[src/rtl/regfile_wb_arbiter_pkg.sv]
// Shared constants and helpers for the register-file writeback arbiter.
//   ADDR_LEN / DATA_LEN : default register address / write data widths
//   MAX_NREQ            : largest supported requester count
//   oh_to_idx()         : one-hot (zero-padded to MAX_NREQ) to binary index
package regfile_wb_arbiter_pkg;

  localparam int unsigned ADDR_LEN = 5;
  localparam int unsigned DATA_LEN = 32;
  localparam int unsigned MAX_NREQ = 8;

  function automatic int unsigned oh_to_idx(input logic [MAX_NREQ-1:0] oh);
    int unsigned idx;
    idx = 0;
    for (int unsigned i = 0; i < MAX_NREQ; i++) begin
      if (oh[i]) idx = i;
    end
    return idx;
  endfunction

endpackage

[src/rtl/regfile_wb_arbiter_if.sv]
// Writeback request bus plus the two registered RAM write ports.
//   req_valid/req_addr/req_data : requester side, flattened per requester
//   req_ready                   : combinational grant back to requesters
//   we1/waddr1/wdata1, we2/...  : registered RAM write ports 1 and 2
// modport slave is the arbiter; modport master is the requester/RAM side.
interface regfile_wb_arbiter_if
  import regfile_wb_arbiter_pkg::*;
#(
  parameter int unsigned NREQ   = 4,
  parameter int unsigned ADDR_W = ADDR_LEN,
  parameter int unsigned DATA_W = DATA_LEN
);
  logic [NREQ-1:0]        req_valid;
  logic [NREQ*ADDR_W-1:0] req_addr;
  logic [NREQ*DATA_W-1:0] req_data;
  logic [NREQ-1:0]        req_ready;
  logic                   we1;
  logic                   we2;
  logic [ADDR_W-1:0]      waddr1;
  logic [ADDR_W-1:0]      waddr2;
  logic [DATA_W-1:0]      wdata1;
  logic [DATA_W-1:0]      wdata2;

  modport slave (
    input  req_valid, req_addr, req_data,
    output req_ready, we1, we2, waddr1, waddr2, wdata1, wdata2
  );

  modport master (
    output req_valid, req_addr, req_data,
    input  req_ready, we1, we2, waddr1, waddr2, wdata1, wdata2
  );
endinterface

[src/rtl/regfile_wb_arbiter_rr_pick.sv]
// Round-robin picker: one-hot of the first set bit of req at or after ptr,
// scanning upward and wrapping modulo NREQ.
//   req    : candidate mask
//   ptr    : scan start index
//   onehot : selected candidate (all zero if none)
//   found  : some candidate was selected
module regfile_wb_arbiter_rr_pick #(
  parameter int unsigned NREQ = 4,
  localparam int unsigned PTR_W = (NREQ > 1) ? $clog2(NREQ) : 1
) (
  input  logic [NREQ-1:0]  req,
  input  logic [PTR_W-1:0] ptr,
  output logic [NREQ-1:0]  onehot,
  output logic             found
);

  always_comb begin
    onehot = '0;
    found  = 1'b0;
    for (int unsigned k = 0; k < NREQ; k++) begin
      if (!found && req[PTR_W'((32'(ptr) + k) % NREQ)]) begin
        onehot[PTR_W'((32'(ptr) + k) % NREQ)] = 1'b1;
        found = 1'b1;
      end
    end
  end

endmodule

[src/rtl/regfile_wb_arbiter.sv]
// Writeback arbiter for a 2-write-port register file. Up to two requests per
// cycle are granted in round-robin order and registered onto RAM ports 1/2.
// Writes to x0 are acknowledged without using a slot or a RAM write.
//   clk, reset_n : clock, asynchronous active-low reset
//   flush        : kill this cycle's grants; next cycle issues no write
//   bus          : request bus and RAM write ports (slave side)
//   grant_cnt    : number of non-x0 writes issued, wrapping
module regfile_wb_arbiter
  import regfile_wb_arbiter_pkg::*;
#(
  parameter int unsigned NREQ   = 4,
  parameter int unsigned ADDR_W = ADDR_LEN,
  parameter int unsigned DATA_W = DATA_LEN
) (
  input  logic                 clk,
  input  logic                 reset_n,
  input  logic                 flush,
  regfile_wb_arbiter_if.slave  bus,
  output logic [31:0]          grant_cnt
);

  localparam int unsigned PTR_W = (NREQ > 1) ? $clog2(NREQ) : 1;

  logic [ADDR_W-1:0] addr [NREQ];
  logic [DATA_W-1:0] data [NREQ];
  logic [NREQ-1:0]   x0, same, cand1, cand2, oh1, oh2;
  logic              found1, found2, grant1, grant2;
  logic [ADDR_W-1:0] addr1, addr2;
  logic [DATA_W-1:0] data1, data2;

  logic [PTR_W-1:0]  rr_ptr_q, rr_ptr_d;
  logic [31:0]       cnt_q, cnt_d;
  logic              we1_q, we2_q;
  logic [ADDR_W-1:0] waddr1_q, waddr2_q;
  logic [DATA_W-1:0] wdata1_q, wdata2_q;

  for (genvar g = 0; g < NREQ; g++) begin : g_req
    assign addr[g] = bus.req_addr[g*ADDR_W +: ADDR_W];
    assign data[g] = bus.req_data[g*DATA_W +: DATA_W];
    assign x0[g]   = bus.req_valid[g] && (addr[g] == '0);
    assign same[g] = (addr[g] == addr1);
  end

  assign cand1 = bus.req_valid & ~x0;

  regfile_wb_arbiter_rr_pick #(.NREQ(NREQ)) u_pick1 (
    .req    (cand1),
    .ptr    (rr_ptr_q),
    .onehot (oh1),
    .found  (found1)
  );

  // Slot 2 scans from the same pointer; dropping slot 1 and every request
  // aimed at slot 1's address keeps one address to one port per cycle.
  assign cand2 = cand1 & ~oh1 & ~same;

  regfile_wb_arbiter_rr_pick #(.NREQ(NREQ)) u_pick2 (
    .req    (cand2),
    .ptr    (rr_ptr_q),
    .onehot (oh2),
    .found  (found2)
  );

  always_comb begin
    addr1 = '0;
    data1 = '0;
    addr2 = '0;
    data2 = '0;
    for (int unsigned i = 0; i < NREQ; i++) begin
      if (oh1[i]) begin
        addr1 = addr[i];
        data1 = data[i];
      end
      if (oh2[i]) begin
        addr2 = addr[i];
        data2 = data[i];
      end
    end
  end

  assign grant1 = found1 && !flush;
  assign grant2 = found2 && !flush;

  assign bus.req_ready = (oh1 | oh2 | x0) & {NREQ{!flush && reset_n}};

  // Slot 2 always lies after slot 1 in scan order, so it is the last grant.
  always_comb begin
    logic [MAX_NREQ-1:0] last_oh;
    last_oh  = '0;
    rr_ptr_d = rr_ptr_q;
    cnt_d    = cnt_q + 32'(grant1) + 32'(grant2);
    if (grant1) begin
      last_oh[NREQ-1:0] = found2 ? oh2 : oh1;
      rr_ptr_d = PTR_W'((oh_to_idx(last_oh) + 1) % NREQ);
    end
  end

  always_ff @(posedge clk or negedge reset_n) begin
    if (!reset_n) begin
      rr_ptr_q <= '0;
      cnt_q    <= '0;
      we1_q    <= 1'b0;
      we2_q    <= 1'b0;
      waddr1_q <= '0;
      waddr2_q <= '0;
      wdata1_q <= '0;
      wdata2_q <= '0;
    end else begin
      rr_ptr_q <= rr_ptr_d;
      cnt_q    <= cnt_d;
      we1_q    <= grant1;
      we2_q    <= grant2;
      if (grant1) begin
        waddr1_q <= addr1;
        wdata1_q <= data1;
      end
      if (grant2) begin
        waddr2_q <= addr2;
        wdata2_q <= data2;
      end
    end
  end

  assign bus.we1    = we1_q;
  assign bus.we2    = we2_q;
  assign bus.waddr1 = waddr1_q;
  assign bus.waddr2 = waddr2_q;
  assign bus.wdata1 = wdata1_q;
  assign bus.wdata2 = wdata2_q;
  assign grant_cnt  = cnt_q;

endmodule

[src/flat_wrapper.sv]
// flat-port wrapper written by rule: the top's interface ports become plain ports
module regfile_wb_arbiter_flat import regfile_wb_arbiter_pkg::*;
#(
  parameter int unsigned NREQ   = 4,
  parameter int unsigned ADDR_W = ADDR_LEN,
  parameter int unsigned DATA_W = DATA_LEN
)
  (clk, reset_n, flush, grant_cnt, bus_req_valid, bus_req_addr, bus_req_data, bus_req_ready, bus_we1, bus_we2, bus_waddr1, bus_waddr2, bus_wdata1, bus_wdata2);
  regfile_wb_arbiter_if #(.NREQ(NREQ), .ADDR_W(ADDR_W), .DATA_W(DATA_W)) bus_i ();
  input  logic clk;
  input  logic reset_n;
  input  logic flush;
  output logic [31:0] grant_cnt;
  input wire logic [$bits(bus_i.req_valid)-1:0] bus_req_valid;
  input wire logic [$bits(bus_i.req_addr)-1:0] bus_req_addr;
  input wire logic [$bits(bus_i.req_data)-1:0] bus_req_data;
  output wire logic [$bits(bus_i.req_ready)-1:0] bus_req_ready;
  output wire logic [$bits(bus_i.we1)-1:0] bus_we1;
  output wire logic [$bits(bus_i.we2)-1:0] bus_we2;
  output wire logic [$bits(bus_i.waddr1)-1:0] bus_waddr1;
  output wire logic [$bits(bus_i.waddr2)-1:0] bus_waddr2;
  output wire logic [$bits(bus_i.wdata1)-1:0] bus_wdata1;
  output wire logic [$bits(bus_i.wdata2)-1:0] bus_wdata2;
  assign bus_i.req_valid = bus_req_valid;
  assign bus_i.req_addr = bus_req_addr;
  assign bus_i.req_data = bus_req_data;
  assign bus_req_ready = bus_i.req_ready;
  assign bus_we1 = bus_i.we1;
  assign bus_we2 = bus_i.we2;
  assign bus_waddr1 = bus_i.waddr1;
  assign bus_waddr2 = bus_i.waddr2;
  assign bus_wdata1 = bus_i.wdata1;
  assign bus_wdata2 = bus_i.wdata2;
  regfile_wb_arbiter #(.NREQ(NREQ), .ADDR_W(ADDR_W), .DATA_W(DATA_W)) u_core (.clk(clk), .reset_n(reset_n), .flush(flush), .bus(bus_i), .grant_cnt(grant_cnt));
endmodule
[config.mk]
export PLATFORM = asap7
export DESIGN_NAME = regfile_wb_arbiter_flat
export DESIGN_NICKNAME = d
export VERILOG_FILES = /design/src/rtl/regfile_wb_arbiter_pkg.sv /design/src/rtl/regfile_wb_arbiter_if.sv /design/src/rtl/regfile_wb_arbiter_rr_pick.sv /design/src/rtl/regfile_wb_arbiter.sv /design/src/flat_wrapper.sv
export SDC_FILE = /design/constraint.sdc
export NUM_CORES = 1
export LEC_CHECK = 0
export BUFFER_PORTS_ARGS = -buffer_cell BUFx4_ASAP7_75t_R
export CAP_MARGIN = 20
export CORE_ASPECT_RATIO = 0.8
export CORE_MARGIN = 0.75
export CORE_UTILIZATION = 59
export CORNER = TC
export DETAILED_ROUTE_END_ITERATION = 8
export GPL_TIMING_DRIVEN = 0
export PLACE_DENSITY = 0.88
export SETUP_SLACK_MARGIN = 40.0
export SYNTH_ARGS = -nofsm -noshare
export SYNTH_HDL_FRONTEND = slang
export SYNTH_HIERARCHICAL = 1
export SYNTH_MINIMUM_KEEP_SIZE = 0
export SYNTH_SLANG_ARGS = --single-unit
export TNS_END_PERCENT = 10
[constraint.sdc]
# times in ps, capacitances in fF
create_clock -name clk -period 1950 [get_ports clk]
set_input_delay 97.5 -clock clk [delete_from_list [all_inputs] [get_ports clk]]
set_output_delay 97.5 -clock clk [all_outputs]
set_load 2 [all_outputs]
## Word level (Yosys, flattened, before mapping)

Index checks and enable logic that the tools add are counted.

| operators by class | value |
|---|---|
| $add $sub $neg | 6 |
| magnitude comparators | 8 |
| equal/unequal tests | 4 |
| multiplexer cells | 61 |
| bitwise gates (word level) | 15 |
| reductions and logical operators | 28 |

Operator list:

| cell | number |
|---|---|
| $mux W32 | 8 |
| $add A32 B1 Y32 | 2 |
| $mux W5 | 8 |
| $mux W4 | 9 |
| $or A4 B4 Y4 | 8 |
| $mux W1 | 21 |
| $eq A5 B5 Y1 | 4 |
| $logic_not A5 Y1 | 4 |
| $logic_and A1 B1 Y1 | 17 |
| $and A4 B4 Y4 | 4 |
| $bmux W1 S2 | 8 |
| $lt A2 B3 Y1 const B | 4 |
| $not A4 Y4 | 3 |
| $demux W1 S2 | 4 |
| $ge A2 B1 Y1 const B | 4 |
| $logic_not A1 Y1 | 7 |
| $mux W2 | 3 |
| $add A2 B1 Y2 const B | 2 |
| $add A2 B2 Y2 const B | 2 |

| word-level totals | value |
|---|---|
| bits in registers | 110 |
| input bits | 155 |
| word-level logic and storage cells | 130 |

## Depth between registers and ports, before layout

Gate-level depths: netlist of run 1.

| logic depth | value |
|---|---|
| depth after elaboration | 41 |
| gate-level depth with buffers | 25 |
| mapped depth without buffers | 20 |

## Modules after synthesis

Netlist of run 1, hierarchy kept.

Modules (own cells, without submodules):

| module | instances | cells an instance | area an instance (µm²) |
|---|---|---|---|
| regfile_wb_arbiter | 1 | 1052 | 126.846 |
| regfile_wb_arbiter_rr_pick | 2 | 23 | 2.245 |

## Worst setup path before layout of run 1

OpenSTA, ideal clock, no wires.

| timing | value |
|---|---|
| path type | input to register |
| from | input bus_req_addr[4] |
| to | register u_core.cnt_q[21] (netlist: u_core/grant_cnt[21]) |
| library setup time | 24.2 ps |
| arrival time | 816.0 ps |
| required time | 1925.8 ps |
| setup slack | 1109.8 ps |
| cell stages on the path | 25 |
| path buffers | 6 |
| cells stage by stage | OR5x1 -> AND2x2 -> BUFx6f -> OAI21x1 -> OA211x2 -> BUFx2 -> BUFx2 -> AOI211x1 -> OAI21x1 -> AND3x1 -> OR4x1 -> OA31x2 -> OR2x2 -> OR3x1 -> NAND2x1 -> INVx1 -> BUFx2 -> BUFx2 -> FAx1 -> OR5x1 -> OR3x1 -> BUFx6f -> OR3x1 -> OR4x1 -> AOI21x1 |

| between the ends | value |
|---|---|
| elaborated cells between the ends (all ways) | 63 |
| those cells by class | add/sub (2); eq/ne (4); mux (32); bitwise (9); reduce/logical (16) |

RTL lines:

| element | line | text |
|---|---|---|
| start: declaration | flat_wrapper.sv:15 | `input wire logic [$bits(bus_i.req_addr)-1:0] bus_req_addr;` |
| $logic_not A5 Y1 (*) | regfile_wb_arbiter.sv:40 | `assign x0[g] = bus.req_valid[g] && (addr[g] == '0);` |
| $logic_and A1 B1 Y1 (*) | regfile_wb_arbiter.sv:40 |  |
| $not A4 Y4 (*) | regfile_wb_arbiter.sv:44 | `assign cand1 = bus.req_valid & ~x0;` |
| $and A4 B4 Y4 (*) | regfile_wb_arbiter.sv:44 |  |
| via u_core.cand1[0] | regfile_wb_arbiter.sv:26 | `logic [NREQ-1:0] x0, same, cand1, cand2, oh1, oh2;` |
| $bmux W1 S2 | regfile_wb_arbiter_rr_pick.sv:21 | `if (!found && req[PTR_W'((32'(ptr) + k) % NREQ)]) begin` |
| $mux W1 (not written as such) | regfile_wb_arbiter_rr_pick.sv:21 |  |
| $mux W1 | regfile_wb_arbiter_rr_pick.sv:21 |  |
| [9 not listed] | n/a |  |
| via u_core.oh1[1] | regfile_wb_arbiter.sv:26 |  |
| [6 not listed] | n/a |  |
| via u_core.cand2[2] | regfile_wb_arbiter.sv:26 |  |
| [9 not listed] | n/a |  |
| $logic_not A1 Y1 | regfile_wb_arbiter_rr_pick.sv:21 |  |
| $logic_and A1 B1 Y1 | regfile_wb_arbiter_rr_pick.sv:21 |  |
| $mux W1 (*) | regfile_wb_arbiter_rr_pick.sv:21 |  |
| via u_core.found2 | regfile_wb_arbiter.sv:27 | `logic found1, found2, grant1, grant2;` |
| $logic_and A1 B1 Y1 (*) | regfile_wb_arbiter.sv:82 | `assign grant2 = found2 && !flush;` |
| via u_core.grant2 | regfile_wb_arbiter.sv:27 |  |
| $add A32 B1 Y32 (*) | regfile_wb_arbiter.sv:91 | `cnt_d = cnt_q + 32'(grant1) + 32'(grant2);` |
| via u_core.cnt_d[21] | regfile_wb_arbiter.sv:32 | `logic [31:0] cnt_q, cnt_d;` |
| end signal: assignment | regfile_wb_arbiter.sv:110 | `cnt_q <= cnt_d;` |
| end: declaration | regfile_wb_arbiter.sv:32 |  |

Mark *: on every way through the listed nets, which the timed path passes. The rest lies on a longest branch. The select of a mux whose other input is x is not followed.
A chain may end at the register's enable or synchronous reset.

## Worst setup path in the final report of run 1

Same ends and word-level chain as after synthesis.

==> run_results.csv, run 1 <==
group,metric,value,unit
run_status,run_status,"completed",
synth,synth_cells,1098,
timing,tightest_slew,104.9,ps
setup_path,cp-end-kind,"flop",
global_routing,grt_pass1_vias,11040,
clock_network,root_buffer,"BUFx4",
clock_network,clock_path_buffers,2,
timing,fin_skew,7.601,ps
finish,antenna_cells,0,
setup_path,setup.worst_path.class,"input port to flop",
power,power_leakage,0.1264,uW
routing,drt_first_pass_iters,4,
clock_network,cts_hold_buf,0,
placement,gp_congestion,0.6119,
die,boundaryPins,267,
clock_network,htreeDepth,3,
routing,post_drt_wl_per_cell,2.369,um
global_routing,globalRouteOverflowTotal,0,
synth,ys.flop_type,"DFFASRHQNx1",
finish,fin_nets,1642,
synth,async_flop_share,100.0,%
global_routing,grt_max_degree,112,
timing,setup_viol,0,
timing,setup_tns,0,ps
routing,drt-initial-drc-count,380,
setup_path,crit_top_cell,"BUFx2",
power,power_density,2731,nW/um^2
setup_path,startpoint,"bus_req_addr[4]",
timing,period_share,45.61,%
clock_network,post-cts-setup-buffer-count,0,
routing,viasPerCell,7.613,
timing,period_needed,889.3,ps
die,core,220.0,sq um
setup_path,critPathLaunchType,"input port",
die,fp-row-count,49,
die,fp.dieH,14.84,um
setup_path,path_max_fanout,11,
clock_network,clock-sinks,110,
placement,io_buffers,266,
synth,ys_top_cells_by_count,"NAND2x1 (224), INVx1 (180), OA211x2 (166)",
clock_network,cts_tree,"done",
finish,multiInputGateArea,75.31,sq um
finish,seq_area,41.70,sq um
synth,syn_area,131.3,sq um
timing,maxSlewHeadroom,67.21,%
finish,area_growth_syn_to_layout,29.26,%
clock_network,cts_buffers,9,
setup_path,r2r-start,"u_core/rr_ptr_q[0]",
routing,ant_nets,0,
job,cap_violations,0,
timing,drv_slew,0,
synth,yosysTopAreaCell,"DFFASRHQNx1",
synth,ys_seq_area_share,31.75,%
synth,synth.area.top_cells,"DFFASRHQNx1 (32%), NAND2x1 (15%), OA211x2 (15%), AOI21x1 (6.9%), INVx1 (6.0%)",
setup_path,crit_required,2006,ps
placement,dpl.hpwl,2942,um
clock_network,cts_resized,0,
synth,synth_cell_type_count,30,
finish,drive_gt1_share,40.64,%
synth,synth-seq-cells,110,
finish,fillers,1187,
timing,hold_viol_final,0,
worst_hold_path,min_path_type,"input port to asynchronous set/reset pin",
synth,synth_top_area_share,31.75,%
setup_path,arrival,945,ps
clock_network,clkTransAtPathRegs,42,ps
die,initial_utilization,59.69,%
synth,ys_warn_count,35,
routing,num_vias,12100,
global_routing,grt_first_pass_wirelength,5665,um
clock_network,insertion_delay,75,ps
timing,rsz0062_at_grt,"false",
setup_path,critPathMaxStageDelay,63,ps
global_routing,grt_usage,16.58,%
finish,fin_util,77.15,%
routing,route.detailed.drc,0,
synth,synth.most_common_cell,"NAND2x1",
setup_path,critPathSlowestCell,"OR5x1",
routing,routed_wl,3765,um
die,dieArea,269.9,sq um
timing,clock.fmax,1124,MHz
die,die_x,18.18,um
synth,avgSynthCellArea,0.1196,sq um
power,vdd_drop_max,0.001504,V
-- state kept, by name (all words and copies together) (netlist names) --
name               count
u_core/bus.waddr2      5
u_core/rr_ptr_q        2
u_core/bus.wdata1     32
u_core/bus.we2         1
u_core/bus.wdata2     32
u_core/bus.we1         1
u_core/grant_cnt      32
u_core/bus.waddr1      5
-- cell type report --
type	instances	share of cell area, %
Sequential cell	110	24.56
Clock buffer	9	0.5410
Clock inverter	7	1.168
Multi-Input combinational cell	724	44.36
Timing Repair Buffer	268	16.44
Tap cell	98	1.683
Tie cell	110	2.834
Buffer	81	3.693
Inverter	182	4.723
-- logic make-up (layout without fill, tap and decap cells) --
family | after synthesis | count (layout) | synth area share [%]
flops | 110 | 110 | 31.75
other cells | 1 | 110 | 0.03330
simple gates | 326 | 326 | 22.14
xor+xnor | 24 | 24 | 2.997
buf+inv | 263 | 547 | 10.88
compound gates | 373 | 373 | 32.05
fa+ha+maj | 1 | 1 | 0.1554
-- metrics by stage --
step | worst slack [ps] | area, sq um | cells | hold slack (ps) | total power, uW
detailed placement | 996.4 | 166.1 | 1571 | 57.98 | 420.1
finish | 1061 | 169.8 | 1589 | 23.71 | 463.7
global placement | 1001 | 166.1 | 1571 | 57.54 | 416.5
floorplan | 1110 | 136.1 | 1207 | 56.03 | 336.0
CTS | 1077 | 169.0 | 1587 | 55.39 | 460.3
global route | 1049 | 169.8 | 1589 | 22.91 | 477.3
-- layer usage --
layer  vias up  routed length (um)  global-route usage, %
M1        4347                   -                      -
M2        6184                1193                  39.77
M3        1375                1720                  31.44
M4         189                 692                  5.833
M5           2                 157                  4.635
M6           0                   1                      0
M7           -                   0                      0
-- where the power goes --
group / internal, uW / switching (uW)
registers: 97.8 / 19.6
clock network: 12.3 / 29.7
logic: 156 / 149
-- layout by cell type (no fill, tap or decap), types with 2 or more instances in the layout --
cell,n
AOI21x1,78
AND2x2,19
OR4x1,15
AOI211x1,9
OR5x1,9
OAI22x1,2
NOR2x1,9
OA31x2,4
INVx6,2
OAI21x1,13
BUFx4,275
INVx3,2
AND3x1,15
INVx1,180
AO21x1,81
BUFx6f,5
OA211x2,166
DFFASRHQNx1,110
NAND2x1,224
CKINVDCx10,3
XNOR2x2,17
BUFx2,76
AO32x1,2
OR2x2,15
XNOR2x1,6
OR3x1,19
OA21x2,13
OA22x2,4
TIEHIx1,110
-- path summary, 6_finish.rpt --
| kind | depth (start not counted) | slack (ps) | end |
|---|---|---|---|
| hold reg to reg | 1 | 55 | u_core/bus.wdata2[22] |
| setup reg to reg | 22 | 1106 | u_core/grant_cnt[21] |
| setup / recovery | 26 | 1061 | u_core/grant_cnt[21] |
| hold / removal | 1 | 24 | u_core/grant_cnt[18] |
| max in group asynchronous | 2 | 1813 | u_core/bus.wdata2[10] |
| min in group clk | 1 | 55 | u_core/bus.wdata2[22] |
-- critical path: cells and delay by family --
| family | cells | cell delay, ps |
|---|---|---|
| adder cells (fa/ha/maj) | 1 | 44 |
| buffers and inverters | 8 | 254 |
| AND/OR/NAND/NOR | 11 | 396 |
| AO/OA/AOI/OAI | 6 | 141 |
No activity file was read; power rests on OpenSTA's default activity.
==> run 2: changes to the inputs <==
--- a/config.mk
+++ b/config.mk
@@ -5,15 +5,16 @@
 export SDC_FILE = /design/constraint.sdc
 export NUM_CORES = 1
 export LEC_CHECK = 0
+export ABC_AREA = 1
 export BUFFER_PORTS_ARGS = -buffer_cell BUFx4_ASAP7_75t_R
 export CAP_MARGIN = 20
 export CORE_ASPECT_RATIO = 0.8
 export CORE_MARGIN = 0.75
-export CORE_UTILIZATION = 59
+export CORE_UTILIZATION = 51
 export CORNER = TC
 export DETAILED_ROUTE_END_ITERATION = 8
 export GPL_TIMING_DRIVEN = 0
-export PLACE_DENSITY = 0.88
+export PLACE_DENSITY = 0.8
 export SETUP_SLACK_MARGIN = 40.0
 export SYNTH_ARGS = -nofsm -noshare
 export SYNTH_HDL_FRONTEND = slang
==> constraint.sdc (replaced) <==
# times in ps, capacitances in fF
create_clock -name clk -period 800 [get_ports clk]
set_input_delay 40 -clock clk [delete_from_list [all_inputs] [get_ports clk]]
set_output_delay 40 -clock clk [all_outputs]
set_load 2 [all_outputs]
==> run 2 against run 1 <==
Against the previous run:
- the run now ends with setup timing unresolved
- global-route usage down 1.1 points
- cell area up 10%
- flip-flop and latch count unchanged
- core utilization down 8.0 points
- die area up 22%
- critical path depth up 7
- setup slack worse by 1100 ps
- synthesized cell count up 6.0%
- register-to-register slack worse by 1100 ps
- via count up 6.7%
- sequential share of layout area down 2.3 points
==> run_results.csv, run 2 <==
group,metric,value,unit
timing,drv_slew,0,
global_routing,busiest_layer,"M2",
global_routing,grt_max_degree,112,
placement,dpl.hpwl,3305,um
die,boundaryPins,267,
finish,final_common_cell,"BUFx4",
placement,gp_congestion,0.6325,
synth,synth_cells,1164,
clock_network,cts_tree,"done",
setup_path,path_max_fanout,7,
setup_path,crit_family,"simple AND/OR/NAND/NOR gates",
setup_path,r2r-start,"u_core/rr_ptr_q[0]",
worst_hold_path,min_path_type,"input port to asynchronous set/reset pin",
synth,synth-seq-cells,110,
setup_path,crit_required,868,ps
finish,seq_area,41.70,sq um
timing,rsz0062_at_grt,"true",
placement,io_buffers,265,
die,initial_utilization,52.21,%
run_status,run_status,"finished, violations left",
setup_path,critPathLaunchType,"flop",
clock_network,root_buffer,"BUFx4",
global_routing,gr-usage-m2,37.08,%
routing,drt-initial-drc-count,312,
finish,antenna_cells,0,
finish,drive_gt1_share,38.34,%
synth,ys_top_cells_by_count,"INVx1 (250), DFFASRHQNx1 (110), NAND2x1 (88)",
synth,ys_seq_area_share,29.49,%
routing,route.detailed.drc,0,
timing,period_needed,843.7,ps
die,fp-row-count,54,
setup_path,critical_path_buf_inv_count,7,
run_status,violations,"setup timing",
timing,fin_hold_ws,2.227,ps
global_routing,globalRouteOverflowTotal,0,
timing,hold_viol_final,0,
synth,avgSynthCellArea,0.1215,sq um
clock_network,clock_path_buffers,2,
synth,yosysTopAreaCell,"DFFASRHQNx1",
synth,syn_area,141.4,sq um
global_routing,grtUsagem3,29.52,%
clock_network,cts_buffers,9,
die,core,270.8,sq um
routing,post_drt_wl_per_cell,2.479,um
setup_path,cp-end-kind,"flop",
routing,viasPerCell,7.505,
timing,clock.fmax,1185,MHz
global_routing,grt_usage,15.46,%
global_routing,m4_usage,5.868,%
clock_network,insertion_delay,72,ps
global_routing,grt_first_pass_wirelength,6411,um
routing,routed_wl,4264,um
global_routing,grt_pass1_vias,11790,
routing,drt_first_pass_iters,4,
synth,async_flop_share,100.0,%
setup_path,arrival,911,ps
timing,maxSlewHeadroom,65.55,%
setup_path,critPathSlowestCell,"DFFASRHQNx1",
clock_network,clock-sinks,110,
clock_network,clkTransAtPathRegs,37,ps
synth,ys.flop_type,"DFFASRHQNx1",
routing,num_vias,12910,
finish,multiInputGateArea,82.95,sq um
clock_network,htreeDepth,3,
timing,tightest_slew,110.2,ps
finish,final_cell_mix,"BUFx4 (273), INVx1 (233), DFFASRHQNx1 (110), TIEHIx1 (110), NAND2x1 (83)",
synth,ys_warn_count,35,
timing,fin_skew,5.457,ps
synth,synth_cell_type_count,40,
setup_path,critPathMaxStageDelay,73,ps
timing,setup_viol,30,
synth,synth_top_area_share,29.49,%
routing,ant_nets,0,
die,dieArea,329.8,sq um
setup_path,startpoint,"u_core/rr_ptr_q[0]",
setup_path,setup.worst_path.class,"flop to flop",
job,cap_violations,0,
die,fp.dieH,16.39,um
die,die_x,20.12,um
finish,area_growth_syn_to_layout,32.36,%
synth,synth.area.top_cells,"DFFASRHQNx1 (29%), INVx1 (7.7%), AOI22x1 (6.5%), NAND2x1 (5.4%), NOR2x1 (5.1%)",
setup_path,crit_top_cell,"AOI21x1",
timing,setup_ws,-43.72,ps
synth,synth.most_common_cell,"INVx1",
finish,fin_nets,1763,
timing,period_share,105.5,%
finish,fillers,1498,
[run 2: area by class of cell]
type                    instances  share of cell area [%]
multi-input cells             715                   44.31
flip-flops and latches        110                   22.28
repair buffers                323                   17.62
inverters                     264                   6.465
plain buffers                  74                   4.043
tie cells                     110                   2.570
well taps                     108                   1.683
clock buffers                  10                  0.5842
clock inverters                 6                  0.4440
[run 2: final timing paths]
| path | end | cells past startpoint | slack, ps |
|---|---|---|---|
| setup / recovery | u_core/grant_cnt[30] | 33 | -44 |
| hold / removal | u_core/bus.wdata2[3] | 3 | 2 |
| setup reg to reg | u_core/grant_cnt[30] | 33 | -44 |
| hold reg to reg | u_core/bus.wdata1[4] | 1 | 56 |
| max in group asynchronous | u_core/bus.wdata1[28] | 4 | 699 |
| min in group clk | u_core/bus.wdata2[8] | 4 | 7 |
[run 2: kinds of logic after synthesis]
| logic type | Yosys count | share of synthesized area [%] |
|---|---|---|
| compound gates | 351 | 30.36 |
| buf+inv | 338 | 12.83 |
| simple gates | 328 | 23.16 |
| flops | 110 | 29.49 |
| xor+xnor | 35 | 3.990 |
| fa+ha+maj | 1 | 0.1443 |
| other cells | 1 | 0.03093 |
[run 2: per-layer routing]
layer  vias to the layer above  wire [um]
M7                           -          0
M6                           0          1
M5                           3        151
M4                         184        662
M3                        1238       1925
M2                        6879       1523
M1                        4604          -
[run 2: per-stage QoR]
step                utilization [%]  worst slack, ps  setup TNS, ps  instance area [sq um]  instances
global route                  69.11           -67.10          -1538                  187.2       1720
finish                        69.11           -43.72         -793.9                  187.2       1720
CTS                           68.29           -36.42         -597.5                  185.0       1703
floorplan                         -           -60.84         -603.5                  147.8       1273
global placement              65.70           -168.6          -4988                  177.9       1646
detailed placement            65.70           -177.1          -5597                  177.9       1646
[run 2: tightest hold or removal path: cells and delay by family]
kind                   cells  cell delay (ps)
buffers and inverters      3               68
[run 2: timing repair]
item                                    4_1_cts  5_1_grt
hold buffers                                  0        2
endpoints found under the setup margin       75       73
resized for setup                            39        7
setup buffers                                40       13
gates cloned                                  1        0
endpoints found under the hold margin         0       24
pin swaps                                   100       28
Power of run 2 is left out: the tool's default activity adds up to more than one toggle a clock period on the data nets, which glitch-free logic cannot reach.
==> run 3: changes to the inputs <==
--- a/config.mk
+++ b/config.mk
@@ -5,12 +5,11 @@
 export SDC_FILE = /design/constraint.sdc
 export NUM_CORES = 1
 export LEC_CHECK = 0
-export ABC_AREA = 1
 export BUFFER_PORTS_ARGS = -buffer_cell BUFx4_ASAP7_75t_R
 export CAP_MARGIN = 20
 export CORE_ASPECT_RATIO = 0.8
 export CORE_MARGIN = 0.75
-export CORE_UTILIZATION = 51
+export CORE_UTILIZATION = 50
 export CORNER = TC
 export DETAILED_ROUTE_END_ITERATION = 8
 export GPL_TIMING_DRIVEN = 0
==> run 3 against run 2 <==
Against the previous run:
- the flow now finishes without violations
- clock skew grew 0.88 ps
- count of clock-buffer cells in the layout is the same
- final cell count shrank 6.7%
- core utilization shrank 3.0 points
- critical endpoint is now u_core/grant_cnt[26]
==> run_results.csv, run 3 (synthesis results as in run 1) <==
group,metric,value,unit
placement,io_buffers,266,
finish,drive_gt1_share,41.26,%
clock_network,clkTransAtPathRegs,37,ps
setup_path,critPathLaunchType,"flop",
global_routing,globalRouteOverflowTotal,0,
power,power_density,6647,nW/um^2
worst_hold_path,min_path_type,"input port to asynchronous set/reset pin",
clock_network,clock-sinks,110,
setup_path,crit_top_cell,"OR3x1",
die,boundaryPins,267,
die,initial_utilization,50.74,%
finish,fin_nets,1649,
setup_path,path_max_fanout,11,
run_status,run_status,"completed",
die,fp.dieH,16.00,um
clock_network,root_buffer,"BUFx4",
timing,maxSlewHeadroom,78.15,%
finish,final_cell_mix,"BUFx4 (275), NAND2x1 (224), INVx1 (176)",
timing,setup_tns,0,ps
routing,post_drt_wl_per_cell,2.423,um
timing,fin_skew,6.332,ps
setup_path,cp-end-kind,"flop",
die,fp-row-count,53,
routing,drt_first_pass_iters,4,
routing,drt-initial-drc-count,298,
finish,area_growth_syn_to_layout,30.25,%
die,die_x,19.62,um
clock_network,cts_buffers,9,
timing,setup_viol,0,
global_routing,grt_max_degree,112,
routing,num_vias,12220,
timing,period_needed,748.7,ps
setup_path,arrival,801,ps
timing,period_share,93.59,%
timing,clock.fmax,1336,MHz
setup_path,setup.worst_path.class,"flop to flop",
job,cap_violations,0,
finish,fillers,1504,
routing,routed_wl,3887,um
timing,hold_viol_final,0,
placement,gp_congestion,0.6149,
power,power,1137,uW
finish,final_common_cell,"BUFx4",
routing,viasPerCell,7.621,
routing,route.detailed.drc,0,
setup_path,critPathMaxStageDelay,66,ps
die,core,258.9,sq um
power,vdd_drop_max,0.001811,V
setup_path,path_cells,"INVx2, BUFx6f, OAI21x1, OA211x2, BUFx3, AO21x1, AOI21x1, OA21x2, XNOR2x2, OA31x2, OR2x2, OR3x1, NAND2x1, INVx1, BUFx3, BUFx6f, FAx1, OR5x1, OR3x1, OR3x1, OR5x1, AOI21x1",
global_routing,grt_usage,14.70,%
setup_path,crit_required,853,ps
clock_network,cts_tree,"done",
timing,tightest_slew,69.91,ps
setup_path,worstRegToRegCells,22,
routing,ant_nets,0,
finish,antenna_cells,0,
finish,seq_area,41.70,sq um
global_routing,grt_first_pass_wirelength,5852,um
clock_network,htreeDepth,3,
clock_network,insertion_delay,72,ps
placement,dpl.hpwl,2995,um
die,dieArea,313.8,sq um
finish,multiInputGateArea,75.32,sq um
setup_path,critPathSlowestCell,"DFFASRHQNx1",
power,power_leakage,0.1286,uW
clock_network,clock_path_buffers,2,
global_routing,grt_pass1_vias,10890,
timing,rsz0062_at_grt,"true",
timing,drv_slew,0,
run 3: cell types whose count changed in the layout (fill, tap and decap cells not counted), sizes merged, moves of 41 or more:
cell,before,now
OAI22,49,2
BUF,407,366
NAND2,99,224
OA211,38,166
AOI22,63,0
NOR2,92,9
INV,269,184
run 3: worst max-delay path: cells and delay by family, from the launching register on:
family	cells	cell delay, ps
buffers and inverters	6	141
adder cells (fa/ha/maj)	1	25
AO/OA/AOI/OAI	7	189
flip-flops	1	66
XOR/XNOR	1	28
AND/OR/NAND/NOR	7	271
run 3: timing repair:
item,in CTS,in global routing
resized for setup,10,12
hold buffers,0,2
endpoints found under the hold margin,0,13
setup buffers,2,3
gates cloned,0,0
setup endpoints to repair,26,18
pin swaps,2,4
run 3: through the flow:
step           utilization, %  worst slack [ps]  hold WS (ps)  cells  instance area [sq um]
3_3_place_gp            64.30            -58.51         57.63   1579                  166.4
5_1_grt                 66.08             36.72         2.884   1604                  171.1
2_1_floorplan               -             37.90         18.84   1207                  136.2
3_5_place_dp            64.30            -66.94         57.88   1579                  166.4
4_1_cts                 65.48             40.04         6.794   1597                  169.5
6_report                66.08             51.28         6.515   1604                  171.1
run 3: report_power, final:
part / switching [uW] / internal, uW
clock: 67.3 / 32.6
combinational: 363 / 387
sequential: 49.1 / 238
run 3: per-layer routing:
layer	wire, um	up-vias	part of all wire, %	track usage, %
M7	0	-	0	0
M6	3	0	0.077	0
M5	146	2	3.8	3.604
M4	648	176	17	5.129
M3	1748	1219	45	27.83
M2	1339	6468	34	35.68
M1	-	4359	-	-
run 3: final timing paths:
path | end | start | slack [ps]
min in group clk | u_core/bus.wdata1[13] | bus_req_data[109] | 8
worst max register to register | u_core/grant_cnt[26] | u_core/rr_ptr_q[1] | 51
worst min-delay path | u_core/bus.wdata2[25] | reset_n | 7
max in group asynchronous | u_core/rr_ptr_q[1] | reset_n | 759
worst min register to register | u_core/bus.wdata2[15] | u_core/bus.wdata2[15] | 55
worst max-delay path | u_core/grant_cnt[26] | u_core/rr_ptr_q[1] | 51
run 3: layout make-up:
| class | count | area share [%] |
|---|---|---|
| plain buffers | 81 | 3.912 |
| tie cells | 110 | 2.813 |
| clock inverters | 6 | 0.9205 |
| well taps | 106 | 1.807 |
| flip-flops and latches | 110 | 24.38 |
| clock buffers | 10 | 0.6563 |
| multi-input cells | 724 | 44.03 |
| inverters | 182 | 4.730 |
| repair buffers | 275 | 16.76 |
